$ cat src/rtl/memory_writer.sv
// Sequential memory loader: on START, accepts DEPTH words over a valid/ready
// handshake and writes them to consecutive addresses with one cycle of latency.
module memory_writer #(
  parameter int WIDTH = 5,
  parameter int DEPTH = 4,
  localparam int AW = (DEPTH > 2) ? $clog2(DEPTH) : 1
) (
  input  logic             CLK,
  input  logic             ASYNCRESETN,
  input  logic             START,
  input  logic             IN_VALID,
  input  logic [WIDTH-1:0] IN_DATA,
  output logic             IN_READY,
  output logic             WEN,
  output logic [AW-1:0]    WADDR,
  output logic [WIDTH-1:0] WDATA,
  output logic             BUSY,
  output logic             DONE,
  output logic [AW:0]      COUNT
);

  typedef enum logic [1:0] {
    IDLE   = 2'd0,
    WRITE  = 2'd1,
    FINISH = 2'd2
  } state_t;

  localparam logic [AW-1:0] LAST_ADDR = AW'(DEPTH - 1);

  state_t           state_q, state_d;
  logic [AW-1:0]    addr_q, addr_d;
  logic [AW:0]      count_q, count_d;
  logic             wen_q, wen_d;
  logic [AW-1:0]    waddr_q, waddr_d;
  logic [WIDTH-1:0] wdata_q, wdata_d;
  logic             busy_q, busy_d;
  logic             done_q, done_d;

  // Ready depends on state alone so it never forms a loop with IN_VALID.
  assign IN_READY = (state_q == WRITE);

  always_comb begin
    state_d = state_q;
    addr_d  = addr_q;
    count_d = count_q;
    wen_d   = 1'b0;
    waddr_d = waddr_q;
    wdata_d = wdata_q;
    done_d  = 1'b0;
    case (state_q)
      IDLE: begin
        if (START) begin
          state_d = WRITE;
          addr_d  = '0;
          count_d = '0;
        end
      end
      WRITE: begin
        if (IN_VALID) begin
          wen_d   = 1'b1;
          waddr_d = addr_q;
          wdata_d = IN_DATA;
          count_d = count_q + (AW+1)'(1);
          if (addr_q == LAST_ADDR) begin
            state_d = FINISH;
            addr_d  = '0;
            done_d  = 1'b1;
          end else begin
            addr_d = addr_q + AW'(1);
          end
        end
      end
      FINISH:  state_d = IDLE;
      default: state_d = IDLE;
    endcase
    busy_d = (state_d == WRITE);
  end

  always_ff @(posedge CLK or negedge ASYNCRESETN) begin
    if (!ASYNCRESETN) begin
      state_q <= IDLE;
      addr_q  <= '0;
      count_q <= '0;
      wen_q   <= 1'b0;
      waddr_q <= '0;
      wdata_q <= '0;
      busy_q  <= 1'b0;
      done_q  <= 1'b0;
    end else begin
      state_q <= state_d;
      addr_q  <= addr_d;
      count_q <= count_d;
      wen_q   <= wen_d;
      waddr_q <= waddr_d;
      wdata_q <= wdata_d;
      busy_q  <= busy_d;
      done_q  <= done_d;
    end
  end

  assign WEN   = wen_q;
  assign WADDR = waddr_q;
  assign WDATA = wdata_q;
  assign BUSY  = busy_q;
  assign DONE  = done_q;
  assign COUNT = count_q;

endmodule

$ cat config.mk
export PLATFORM = ihp-sg13g2
export DESIGN_NAME = memory_writer
export DESIGN_NICKNAME = d
export VERILOG_FILES = /design/src/rtl/memory_writer.sv
export SDC_FILE = /design/constraint.sdc
export NUM_CORES = 1
export LEC_CHECK = 0
export BUFFER_PORTS_ARGS = -buffer_cell sg13g2_buf_2
export CAP_MARGIN = 25
export CORE_AREA = 18 18 81 84
export CTS_BUF_LIST = sg13g2_buf_4 sg13g2_buf_8
export CTS_CLUSTER_DIAMETER = 40
export DETAILED_ROUTE_END_ITERATION = 16
export DIE_AREA = 0 0 99 102
export HOLD_SLACK_MARGIN = 0.1
export PLACE_DENSITY = 0.57
export SLEW_MARGIN = 25
export SYNTH_ARGS = -nofsm -noshare
export SYNTH_HDL_FRONTEND = slang
export SYNTH_SLANG_ARGS = --single-unit
$ cat constraint.sdc
create_clock -name CLK -period 1.8 [get_ports CLK]
set_input_delay 0.09 -clock CLK [delete_from_list [all_inputs] [get_ports CLK]]
set_output_delay 0.09 -clock CLK [all_outputs]
set_load 0.1 [all_outputs]
$ cat ihp-sg13g2_excerpts/config.mk
# Some lines of ihp-sg13g2/config.mk
# The design's config.mk overrides what is set with ?=.
export DONT_USE_CELLS += \
sg13g2_lgcp_1 \
sg13g2_sighold \
sg13g2_slgcp_1 \
sg13g2_dfrbp_2
export CORE_MARGIN ?= 17.5
export PLACE_DENSITY ?= 0.65
export MIN_ROUTING_LAYER    ?= Metal2
export MAX_ROUTING_LAYER    ?= Metal5
$ cat ihp-sg13g2_excerpts/tech.lef
# Some lines of ihp-sg13g2/lef/sg13g2_tech.lef
LAYER Metal1
  TYPE ROUTING ;
  DIRECTION HORIZONTAL ;
  PITCH 0.42 ;
  WIDTH 0.16 ;
END Metal1
LAYER Metal2
  TYPE ROUTING ;
  DIRECTION VERTICAL ;
  PITCH 0.48 ;
  WIDTH 0.20 ;
END Metal2
LAYER Metal3
  TYPE ROUTING ;
  DIRECTION HORIZONTAL ;
  PITCH 0.42 ;
  WIDTH 0.20 ;
END Metal3
LAYER Metal4
  TYPE ROUTING ;
  DIRECTION VERTICAL ;
  PITCH 0.48 ;
  WIDTH 0.20 ;
END Metal4
LAYER Metal5
  TYPE ROUTING ;
  DIRECTION HORIZONTAL ;
  PITCH 0.42 ;
  WIDTH 0.20 ;
END Metal5
# Some lines of ihp-sg13g2/lef/sg13g2_stdcell.lef
SITE CoreSite
  CLASS CORE ;
  SIZE 0.48 BY 3.78 ;
END CoreSite
$ cat ihp-sg13g2_excerpts/setRC.tcl
# Some lines of ihp-sg13g2/setRC.tcl
# kohm/um and pF/um, for estimates until the routed wires are extracted.
set_layer_rc -layer Metal2 -resistance 2.53519E-03 -capacitance 1.69121E-04
set_layer_rc -layer Metal3 -resistance 1.54329E-03 -capacitance 1.82832E-04
set_layer_rc -layer Metal4 -resistance 6.31424E-04 -capacitance 1.66454E-04
set_layer_rc -layer Metal5 -resistance 6.84051E-04 -capacitance 8.57431E-05
set_wire_rc -signal -resistance 2.07259E-03 -capacitance 1.73072E-04
set_wire_rc -clock -resistance 2.48603E-03 -capacitance 1.44812E-04
$ cat ihp-sg13g2_excerpts/cells.lib
/* Parts of the Liberty data used for synthesis and timing (excerpt, values as in the source).
   Cells: for some kinds of gate, the type with the most total area after synthesis (run 1). It also
   covers part of the worst setup path after synthesis (run 1). Delay tables are given for some arcs
   of that path, cut to the rows and columns near its slews and loads. Where several tables fit an
   arc's edges, the slowest sets its delay; tables that set no delay on this path are left out.
   Everything else is left out. */
/* ihp-sg13g2/lib/sg13g2_stdcell_typ_1p20V_25C.lib */
library (sg13g2_stdcell_typ_1p20V_25C) {
  delay_model : table_lookup;
  capacitive_load_unit (1,pf);
  leakage_power_unit : "1pW";
  time_unit : "1ns";
  voltage_unit : "1V";
  nom_temperature : 25;
  nom_voltage : 1.2;
  operating_conditions (sg13g2_stdcell_typ_1p20V_25C) {
    process : 1;
    temperature : 25;
    voltage : 1.2;
  }
  lu_table_template (TIMING_DELAY_7x7ds1) {
    variable_1 : input_net_transition;
    variable_2 : total_output_net_capacitance;
  }
  cell (sg13g2_a21oi_1) {
    area : 9.072;
    cell_leakage_power : 114.477;
    pin (Y) {
      direction : "output";
      function : "!((A1*A2)+B1)";
    }
    pin (A1) {
      direction : "input";
      capacitance : 0.00301392;
      rise_capacitance : 0.00298592;
      fall_capacitance : 0.00304192;
    }
    pin (A2) {
      direction : "input";
      capacitance : 0.00304949;
      rise_capacitance : 0.00309582;
      fall_capacitance : 0.00300316;
    }
    pin (B1) {
      direction : "input";
      capacitance : 0.00287829;
      rise_capacitance : 0.0029488;
      fall_capacitance : 0.00280779;
    }
  }
  cell (sg13g2_buf_4) {
    area : 14.5152;
    cell_leakage_power : 337.354;
    pin (X) {
      direction : "output";
      function : "A";
    }
    pin (A) {
      direction : "input";
      capacitance : 0.00370215;
      rise_capacitance : 0.0038592;
      fall_capacitance : 0.00354511;
    }
  }
  cell (sg13g2_dfrbpq_1) {
    area : 48.9888;
    cell_leakage_power : 510.516;
    pin (Q) {
      direction : "output";
      function : "IQ";
      timing () {
        related_pin : "CLK";
        timing_sense : non_unate;
        timing_type : rising_edge;
        cell_fall (TIMING_DELAY_7x7ds1) {
          index_1 ("0.0186, 0.0966, 0.174");
          index_2 ("0.0648, 0.108");
          values ( \
            "0.300859, 0.396453", \
            "0.338701, 0.434144", \
            "0.363899, 0.459339" \
          );
        }
      }
    }
    pin (CLK) {
      direction : "input";
      capacitance : 0.00276968;
      rise_capacitance : 0.00296935;
      fall_capacitance : 0.00253673;
    }
    pin (D) {
      direction : "input";
      capacitance : 0.00141962;
      rise_capacitance : 0.00140953;
      fall_capacitance : 0.00142972;
    }
    pin (RESET_B) {
      direction : "input";
      capacitance : 0.00508666;
      rise_capacitance : 0.00509659;
      fall_capacitance : 0.00507838;
    }
    ff (IQ,IQN) {
      clear : "RESET_B'";
      clocked_on : "CLK";
      next_state : "D";
    }
  }
  cell (sg13g2_inv_4) {
    area : 10.8864;
    pin (Y) {
      direction : "output";
      function : "!(A)";
      timing () {
        related_pin : "A";
        timing_sense : negative_unate;
        timing_type : combinational;
        cell_rise (TIMING_DELAY_7x7ds1) {
          index_1 ("0.0966, 0.174");
          index_2 ("0.0936, 0.156");
          values ( \
            "0.126824, 0.17191", \
            "0.16034, 0.210845" \
          );
        }
      }
    }
    pin (A) {
      direction : "input";
      capacitance : 0.0112211;
      rise_capacitance : 0.0114223;
      fall_capacitance : 0.0110198;
    }
  }
  cell (sg13g2_mux2_1) {
    area : 18.144;
    cell_leakage_power : 246.339;
    pin (X) {
      direction : "output";
      function : "(!S*A0)+(S*A1)";
      timing () {
        related_pin : "S";
        timing_sense : negative_unate;
        timing_type : combinational;
        when : "(A0 * !A1)";
        cell_rise (TIMING_DELAY_7x7ds1) {
          index_1 ("0.0966, 0.174, 0.3294");
          index_2 ("0.001, 0.0234, 0.039");
          values ( \
            "0.148863, 0.218209, 0.261906", \
            "0.169573, 0.238893, 0.282511", \
            "0.198968, 0.268352, 0.312032" \
          );
        }
      }
    }
    pin (A0) {
      direction : "input";
      capacitance : 0.00278055;
      rise_capacitance : 0.00282301;
      fall_capacitance : 0.00273808;
    }
    pin (A1) {
      direction : "input";
      capacitance : 0.00288461;
      rise_capacitance : 0.0029269;
      fall_capacitance : 0.00284232;
    }
    pin (S) {
      direction : "input";
      capacitance : 0.00505031;
      rise_capacitance : 0.00509659;
      fall_capacitance : 0.00500403;
    }
  }
  cell (sg13g2_nand2b_2) {
    area : 14.5152;
    pin (Y) {
      direction : "output";
      function : "!(!A_N*B)";
      timing () {
        related_pin : "A_N";
        timing_sense : positive_unate;
        timing_type : combinational;
        cell_fall (TIMING_DELAY_7x7ds1) {
          index_1 ("0.174, 0.3294");
          index_2 ("0.001, 0.0468");
          values ( \
            "0.148539, 0.254066", \
            "0.18721, 0.295218" \
          );
        }
      }
    }
    pin (A_N) {
      direction : "input";
      capacitance : 0.00219968;
      rise_capacitance : 0.00223209;
      fall_capacitance : 0.00216728;
    }
    pin (B) {
      direction : "input";
      capacitance : 0.00561566;
      rise_capacitance : 0.00570838;
      fall_capacitance : 0.00552294;
    }
  }
  cell (sg13g2_nand3b_1) {
    area : 12.7008;
    cell_leakage_power : 134.524;
    pin (Y) {
      direction : "output";
      function : "!(!A_N*B*C)";
    }
    pin (A_N) {
      direction : "input";
      capacitance : 0.00222256;
      rise_capacitance : 0.00225252;
      fall_capacitance : 0.00219259;
    }
    pin (B) {
      direction : "input";
      capacitance : 0.00297309;
      rise_capacitance : 0.00307879;
      fall_capacitance : 0.00286738;
    }
    pin (C) {
      direction : "input";
      capacitance : 0.00298984;
      rise_capacitance : 0.00311115;
      fall_capacitance : 0.00286853;
    }
  }
  cell (sg13g2_nand4_1) {
    area : 10.8864;
    pin (Y) {
      direction : "output";
      function : "!(A*B*C*D)";
      timing () {
        related_pin : "D";
        timing_sense : negative_unate;
        timing_type : combinational;
        cell_fall (TIMING_DELAY_7x7ds1) {
          index_1 ("0.0966, 0.174");
          index_2 ("0.001, 0.0234, 0.039");
          values ( \
            "0.108794, 0.289985, 0.412895", \
            "0.1265, 0.313436, 0.436884" \
          );
        }
      }
    }
    pin (A) {
      direction : "input";
      capacitance : 0.00287103;
      rise_capacitance : 0.00290247;
      fall_capacitance : 0.00283958;
    }
    pin (B) {
      direction : "input";
      capacitance : 0.00301034;
      rise_capacitance : 0.00310698;
      fall_capacitance : 0.00291369;
    }
    pin (C) {
      direction : "input";
      capacitance : 0.00302907;
      rise_capacitance : 0.00313842;
      fall_capacitance : 0.00291972;
    }
    pin (D) {
      direction : "input";
      capacitance : 0.00299934;
      rise_capacitance : 0.00312127;
      fall_capacitance : 0.00287742;
    }
  }
}
# Yosys cells after proc, flatten, opt, wreduce, memory -nomap -nowiden
# Index checks and enable logic that the tools add are counted.
# Widths: inputs -> output; s select.
[word_totals] register_bits=17 in_bits=9 elab_cells=35
[classes] n_addsub=2 eq_ne=5 muxes=16 n_reduce_logical=4
[op_table] cell="$mux 2" count=6
[op_table] cell="$pmux 2 s2" count=2
[op_table] cell="$mux 3" count=2
[op_table] cell="$pmux 3 s2" count=1
[op_table] cell="$mux 1" count=5
[op_table] cell="$eq 2x1->1 const B" count=2
[op_table] cell="$ne 2x2->1 const B" count=2
[op_table] cell="$add 3x1->3 const B" count=1
[op_table] cell="$reduce_and 3->1" count=1
[op_table] cell="$add 2x1->2 const B" count=1
[op_table] cell="$eq 2x2->1 const B" count=1
[op_table] cell="$logic_not 2->1" count=1
[op_table] cell="$reduce_and 2->1" count=1
[op_table] cell="$reduce_bool 2->1" count=1

# Logic depth before layout (Yosys ltp)
# Gate-level depths: netlist (run 1).
[logic_depth] depth_word=5 ltp_mapped=4 ltp_nobuf=4

# Least setup slack after synthesis (run 1)
# OpenSTA, ideal clock, no wires.
[synth_timing] path_type="register to register" from="reg DONE (netlist name)" to="reg count_q[2] (netlist: COUNT[2])" setup_ns=0.118 arrival_time_ns=1.065 t_required_ns=1.682 path_slack_ns=0.617 stages_incl_launch_ff=5 path_buffers=0 synth_period_minus_slack_ns=1.183 cell_sequence="dfrbpq_1 > nand2b_2 > inv_4 > nand4_1 > mux2_1"
[synth_rtl] item="end signal, assigned" line_no="92" rtl="count_q <= count_d;"
[synth_rtl] item="end, declared" line_no="32" rtl="logic [AW:0] count_q, count_d;"

# Final worst setup path (run 1)
[layout_timing] from="reg state_q[0]" to="reg count_q[1] (netlist: COUNT[1])"
[layout_between] elab_chain_len=3
[layout_rtl] item="start, declared" line_no="30" rtl="state_t state_q, state_d;"
[layout_rtl] item="start signal, assigned" line_no="90" rtl="state_q <= state_d;"
[layout_rtl] item="$eq 2x1->1 / $logic_not 2->1 (equally long branches)" line_no="50" rtl="case (state_q)"
[layout_rtl] item="$ne 2x2->1 (no line) / $reduce_bool 2->1 (equally long branches)"
[layout_rtl] item="$reduce_and 3->1 (no line)"
# Several ways; a longest one is shown, not always the timed one.
# A chain may end at the register's enable or synchronous reset.

# Use of the excerpt's cells after synthesis (run 1)
[synth_cells_by_type] cell="dfrbpq_1" count=15 area_um2=734.8
[synth_cells_by_type] cell="mux2_1" count=10 area_um2=181.4
[synth_cells_by_type] cell="a21oi_1" count=3 area_um2=27.2
[synth_cells_by_type] cell="nand3b_1" count=2 area_um2=25.4
[synth_cells_by_type] cell="buf_4" count=1 area_um2=14.5
[synth_cells_by_type] cell="nand2b_2" count=1 area_um2=14.5
[synth_cells_by_type] cell="inv_4" count=1 area_um2=10.9
[synth_cells_by_type] cell="nand4_1" count=1 area_um2=10.9
[synth_cells_by_type] cell="types not in the excerpt (11)" count=13 area_um2=123.3
[synth_cells_by_type] cell="all cells" count=47 area_um2=1143.0

# Worst setup path after synthesis (run 1), arc by arc
# OpenSTA, ideal clock, no wires.
[synth_path_start] path_type="register to register" launch_clk_at_ns=0.0000
[synth_arcs] cell="dfrbpq_1" arc="CLK->Q" edge_in_out="rise->fall" in_slew_ns=0.0000 output_load_pF=0.1072 arc_delay_ns=0.3857
[synth_arcs] cell="nand2b_2" arc="A_N->Y" edge_in_out="fall->fall" in_slew_ns=0.3289 output_load_pF=0.0138 arc_delay_ns=0.2173
[synth_arcs] cell="inv_4" arc="A->Y" edge_in_out="fall->rise" in_slew_ns=0.1169 output_load_pF=0.1090 arc_delay_ns=0.1471
[synth_arcs] cell="nand4_1" arc="D->Y" edge_in_out="rise->fall" in_slew_ns=0.1285 output_load_pF=0.0050 arc_delay_ns=0.1489
[synth_arcs] cell="mux2_1" arc="S->X" edge_in_out="fall->rise" in_slew_ns=0.1560 output_load_pF=0.0014 arc_delay_ns=0.1660
[synth_capture] arrival_time_ns=1.0650 t_required_ns=1.6818 path_slack_ns=0.6168

==> results of run 1 <==
==> worst max-delay path: stages, from the launching register on <==
cell	delay, ns
dfrbpq_1	0.21
nand3b_1	0.21
buf_1	0.21
or3_1	0.16
a21oi_1	0.07
==> layout make-up <==
cell class	count	area, sq um
fillers	255	2550
flip-flops and latches	15	735
multi-input cells	27	365
repair buffers	27	254
clock buffers	5	72.6
inverters	4	29.0
clock inverters	1	5.44
==> registers in the layout, indices dropped and copies added, names as in the netlist <==
name and cells:
COUNT 3, DONE 1, WADDR 2, WDATA 5, WEN 1, addr_q 2, state_q 1
==> cell families (layout without fill, tap and decap cells) <==
| logic type | count (synthesis) | count (layout) |
|---|---|---|
| multiplexers | 10 | 10 |
| buffers and inverters | 5 | 37 |
| AND/OR/NAND/NOR | 10 | 10 |
| AO/OA/AOI/OAI | 7 | 7 |
| flip-flops | 15 | 15 |
==> stage by stage <==
step / utilization (%) / cells
after floorplan: - / 47
after global placement: 33.7 / 71
after detailed placement: 33.7 / 71
after CTS: 36.0 / 78
after global routing: 36.4 / 79
final: 36.4 / 79
==> worst paths after layout <==
| check | from | to | cells past startpoint | slack [ns] |
|---|---|---|---|---|
| worst max-delay path | state_q[0] | COUNT[1] | 4 | 0.81 |
| worst min-delay path | IN_DATA[3] | WDATA[3] | 2 | 0.11 |
| worst max register to register | state_q[0] | COUNT[1] | 4 | 0.81 |
| worst min register to register | WDATA[3] | WDATA[3] | 1 | 0.32 |
| max in group asynchronous | ASYNCRESETN | addr_q[1] | 3 | 1.25 |
| min in group asynchronous | ASYNCRESETN | WDATA[4] | 1 | 0.13 |
==> cells in the final DEF (no fill, tap or decap), types with 2 or more instances in the layout <==
cell type and instances:
mux2_1 10, nand3b_1 2, buf_2 22, dlygate4sd3_1 2, a21oi_1 3, inv_1 3
buf_4 5, a21o_1 2, buf_1 3, dfrbpq_1 15
==> per-layer routing <==
metal | track usage, % | part of all wire [%] | routed length [um]
Metal2 | 8.13 | 55 | 1160
Metal4 | 0 | 0.38 | 8
Metal3 | 4.98 | 45 | 954
Metal5 | 0 | 0 | 0
==> power groups by stage <==
stage	registers (W)	clock network (W)	logic, W
2_1_floorplan	0.00113	0	0.000223
4_1_cts	0.000722	0.000184	0.000790
3_3_place_gp	0.000723	0	0.000786
5_1_grt	0.000737	0.000197	0.000823
3_5_place_dp	0.000726	0	0.000786
6_report	0.000718	0.000180	0.000781
==> results.sh, run 1 <==
export IMPL_outcome="finished clean"
export IMPL_drv_fanout=0
export IMPL_place_gp_congestion=0.436
export IMPL_cp_max_fo=7
export IMPL_finalPower_w=0.00168
export IMPL_avgSynthCellArea_sq_um=24.3
export IMPL_dr_pass1_iters=3
export IMPL_yosysMostFrequentCell="dfrbpq_1"
export IMPL_layout_drive_gt1_share_pct=38.0
export IMPL_wl_per_cell_um=26.8
export IMPL_grt_max_degree=8
export IMPL_clock_latency_ns=0.18
export IMPL_fin_crit_sh_pct=55.2
export IMPL_cts_root_buffer_cell="buf_4"
export IMPL_ctsHoldBuffers=1
export IMPL_num_tap_cells=0
export IMPL_synth_area_sq_um=1140
export IMPL_routed_wl_um=2120
export IMPL_overflow=0
export IMPL_routed_via_density=5.66
export IMPL_yosys_register_bits=15
export IMPL_cts_tree="built"
export IMPL_synthMuxAreaShare_pct=15.9
export IMPL_fin_ws_ns=0.806
export IMPL_ys_seq_area_share_pct=64.3
export IMPL_clock_fmax_mhz=1010
export IMPL_relSlewSlack_pct=91.3
export IMPL_synth_top_area_share_pct=64.3
export IMPL_fin_tns_setup_ns=0
export IMPL_postCtsSetupBuffers=0
export IMPL_skew_ns=0.00177
export IMPL_slew_viol_final=0
export IMPL_worstPathRequired_ns=1.86
export IMPL_synthTopCellsByArea="dfrbpq_1 64%, mux2_1 16%, a21oi_1 2.4%"
export IMPL_leakagePower_nw=168
export IMPL_cts_buffer_depth=2
export IMPL_core_area_sq_um=4010
export IMPL_dieArea_sq_um=10100
export IMPL_vias=447
export IMPL_io_pins=23
export IMPL_synthFlopType="dfrbpq_1"
export IMPL_path_clk_slew_ns=0.04
export IMPL_whs_ns=0.107
export IMPL_drtAntennaViolNets=0
export IMPL_cap_violations=0
export IMPL_powerDensity_nw_per_um2=1150
export IMPL_synthSimpleGateAreaFrac_pct=9.68
export IMPL_io_buffers=22
export IMPL_synth_distinct_cells=19
export IMPL_synth_compound_area_share_pct=6.35
export IMPL_layout_min_cycle_time_ns=0.994
export IMPL_hpwl_um=1650
export IMPL_yosys_area_top_type="dfrbpq_1"
export IMPL_cts_made_buffers=5
export IMPL_power_internal_w=0.000955
export IMPL_arrival_ns=1.05
export IMPL_initial_utilization_pct=28.5
export IMPL_grt_pass1_vias=503
export IMPL_p_comb_share_pct=46.5
export IMPL_ir_drop_v=0.00327
export IMPL_num_nets_final=89
export IMPL_power_switching_w=0.000724
export IMPL_antenna_cells=0
export IMPL_swShare_pct=43.1
export IMPL_netlist_instances=47
export IMPL_stdcell_area_sq_um=1460
export IMPL_rows=17
export IMPL_cts_resized=0
export IMPL_rsz0062_at_grt="false"
export IMPL_min_path_type="input pin to register"
export IMPL_power_frac_seq_pct=42.8
export IMPL_grt_pass1_wl_um=3410
export IMPL_antenna_found_initial=0
export IMPL_drc=0
export IMPL_ys_warn_count=1
export IMPL_drt_iter0_markers=21
export IMPL_die_w_um=99
export IMPL_clock_sinks=15
export IMPL_dp_slack_ns=0.821
export IMPL_grt_util_all_layers_pct=3.20
export IMPL_end_kind="register"
export IMPL_yosys_top_cells_count="15 x dfrbpq_1, 10 x mux2_1, 3 x a21oi_1"
export IMPL_start_kind="register"
export IMPL_synthToLayoutAreaGrowth_pct=27.8
export IMPL_detailed_place_area_sq_um=1350
export IMPL_synth_xor_area_share_pct=0
export IMPL_syn_num_nets=56
export IMPL_setup_violations=0
export IMPL_finalHoldViolCount=0
export IMPL_synth_comb_area_leader="multiplexers"
export IMPL_htreeDepth=2
export IMPL_worst_slew_pin_slew_ns=0.219
export IMPL_die_height_um=102
export IMPL_worstSetupPathType="register to register"
export IMPL_clock_power_share_pct=10.7
No activity file was read; power rests on OpenSTA's default activity.
==> run 2: changes to the inputs <==
Settings changed: PLACE_DENSITY 0.57 to 0.59.
Clock period 1.8 ns to 0.82 ns, I/O delays scaled along.
==> run 2 against run 1 <==
Compared with the run above:
- core utilization grew 2.9 points
- critical path depth stayed put
- die area is the same
- combinational power is 130% higher
- sequential share of layout area shrank 3.3 points
- non-clock buffer count grew 6
- critical path type unchanged
==> results.sh, run 2 (synthesis gave the netlist of run 1 again) <==
export IMPL_outcome="finished clean"
export IMPL_grt_max_degree=9
export IMPL_powerDensity_nw_per_um2=2400
export IMPL_r2r_start="DONE"
export IMPL_vias=469
export IMPL_drv_fanout=0
export IMPL_slew_viol_final=0
export IMPL_synthToLayoutAreaGrowth_pct=37.8
export IMPL_worst_slew_pin_slew_ns=0.221
export IMPL_r2r_end="COUNT[2]"
export IMPL_setup_violations=0
export IMPL_num_tap_cells=0
export IMPL_cts_made_buffers=5
export IMPL_antenna_cells=0
export IMPL_detailed_place_area_sq_um=1370
export IMPL_utilization_pct=39.3
export IMPL_dieArea_sq_um=10100
export IMPL_hpwl_um=1710
export IMPL_r2r_slack_ns=0.05
export IMPL_io_buffers=22
export IMPL_drt_iter0_markers=30
export IMPL_cp_max_fo=4
export IMPL_grt_util_all_layers_pct=3.29
export IMPL_critical_path_slowest_cell="dfrbpq_2"
export IMPL_rows=17
export IMPL_worstPathCellList="nand2b_2 > inv_8 > nand4_1 > mux2_1"
export IMPL_routed_via_density=5.39
export IMPL_cts_tree="built"
export IMPL_min_path_type="input pin to asynchronous set/reset pin"
export IMPL_worstSetupPathType="register to register"
export IMPL_nFillCells=255
export IMPL_slowest_delay_ns=0.19
export IMPL_wl_per_cell_um=25.3
export IMPL_cts_root_buffer_cell="buf_4"
export IMPL_cap_violations=0
export IMPL_routed_wl_um=2200
export IMPL_clock_latency_ns=0.18
export IMPL_skew_ns=0.00544
export IMPL_io_pins=23
export IMPL_worstPathRequired_ns=0.88
export IMPL_core_area_sq_um=4010
export IMPL_reg2reg_depth=4
export IMPL_num_nets_final=95
export IMPL_stdcell_area_sq_um=1570
export IMPL_layout_min_cycle_time_ns=0.774
export IMPL_overflow=0
export IMPL_grt_pass1_wl_um=3410
export IMPL_dr_pass1_iters=4
export IMPL_crit_buf_inv=1
export IMPL_layout_drive_gt1_share_pct=39.1
export IMPL_die_w_um=99
export IMPL_grt_pass1_vias=522
export IMPL_ir_drop_v=0.0108
export IMPL_htreeDepth=2
export IMPL_fin_crit_sh_pct=94.4
export IMPL_end_kind="register"
export IMPL_cts_buffer_depth=2
export IMPL_relSlewSlack_pct=91.2
export IMPL_die_height_um=102
export IMPL_final_common_cell="buf_2"
export IMPL_initial_utilization_pct=28.5
export IMPL_arrival_ns=0.84
export IMPL_final_cell_mix="22 x buf_2, 12 x dfrbpq_1, 10 x mux2_1, 6 x buf_4, 6 x dlygate4sd3_1"
export IMPL_cp_top_family="simple AND/OR/NAND/NOR gates"
export IMPL_place_gp_congestion=0.470
export IMPL_clock_fmax_mhz=1290
export IMPL_drc=0
export IMPL_largest_register_ffs=5
export IMPL_rsz0062_at_grt="false"
export IMPL_finalHoldViolCount=0
export IMPL_leakagePower_nw=162
export IMPL_drtAntennaViolNets=0
export IMPL_antenna_found_initial=0
export IMPL_path_clk_slew_ns=0.04
export IMPL_clock_sinks=15
export IMPL_start_kind="register"
==> run 2: cell count changes in the layout (fill, tap and decap cells not counted) <==
cell,previous run,this run
inv_1,3,5
inv_8,0,1
dlygate4sd3_1,2,6
inv_2,1,0
dfrbpq_1,15,12
buf_4,5,6
buf_1,3,4
dfrbpq_2,0,3
==> run 2: where the power goes <==
group          internal (W)  switching [W]
Clock              0.000234       0.000178
Sequential          0.00144       0.000148
Combinational      0.000481        0.00129
Total               0.00216        0.00162
==> run 2: repair_timing <==
action	CTS	global route
setup endpoints to repair	1	8
setup buffers	0	1
hold endpoints to repair	6	0
hold buffers	6	0
gates resized for setup	1	1
==> run 2: worst max path at each step <==
stage | startpoint | to | cells after the start
floorplan | DONE | COUNT[2] | 4
global placement | DONE | WDATA[0] | 3
detailed placement | DONE | WDATA[2] | 3
CTS | DONE | WDATA[3] | 3
global route | DONE | COUNT[2] | 4
finish | DONE | COUNT[2] | 4
==> run 2: metrics by stage <==
stage / setup TNS [ns] / total power [W] / hold slack, ns / std cells / setup slack, ns
global route: 0 / 0.00394 / 0.106 / 87 / 0.0111
detailed placement: 0 / 0.00336 / 0.235 / 72 / 0.0174
finish: 0 / 0.00378 / 0.104 / 87 / 0.0458
floorplan: -0.933 / 0.00301 / 0.138 / 47 / -0.165
global placement: 0 / 0.00334 / 0.234 / 72 / 0.0581
CTS: 0 / 0.00380 / 0.112 / 86 / 0.00379
==> run 2: worst register-to-register path: cells and delay by family (launching register included) <==
family / cells / stage delay (ns)
simple gates: 2 / 0.27
flops: 1 / 0.19
mux: 1 / 0.16
buf+inv: 1 / 0.04
==> run 2: area by class of cell <==
class,instances,area (sq um),share of cell area [%]
Clock buffer,5,72.6,4.61
Clock inverter,3,16.3,1.04
Inverter,4,39.9,2.53
Multi-Input combinational cell,27,365,23.2
Sequential cell,15,740,47.0
Timing Repair Buffer,33,341,21.7
==> run 2: routing by layer <==
layer	routed length, um	GRT usage, %	vias to the layer above	part of all wire [%]
Metal1	-	-	256	-
Metal2	1040	7.38	211	47
Metal3	1120	5.87	2	51
Metal4	31	0	0	1.4
Metal5	0	0	-	0
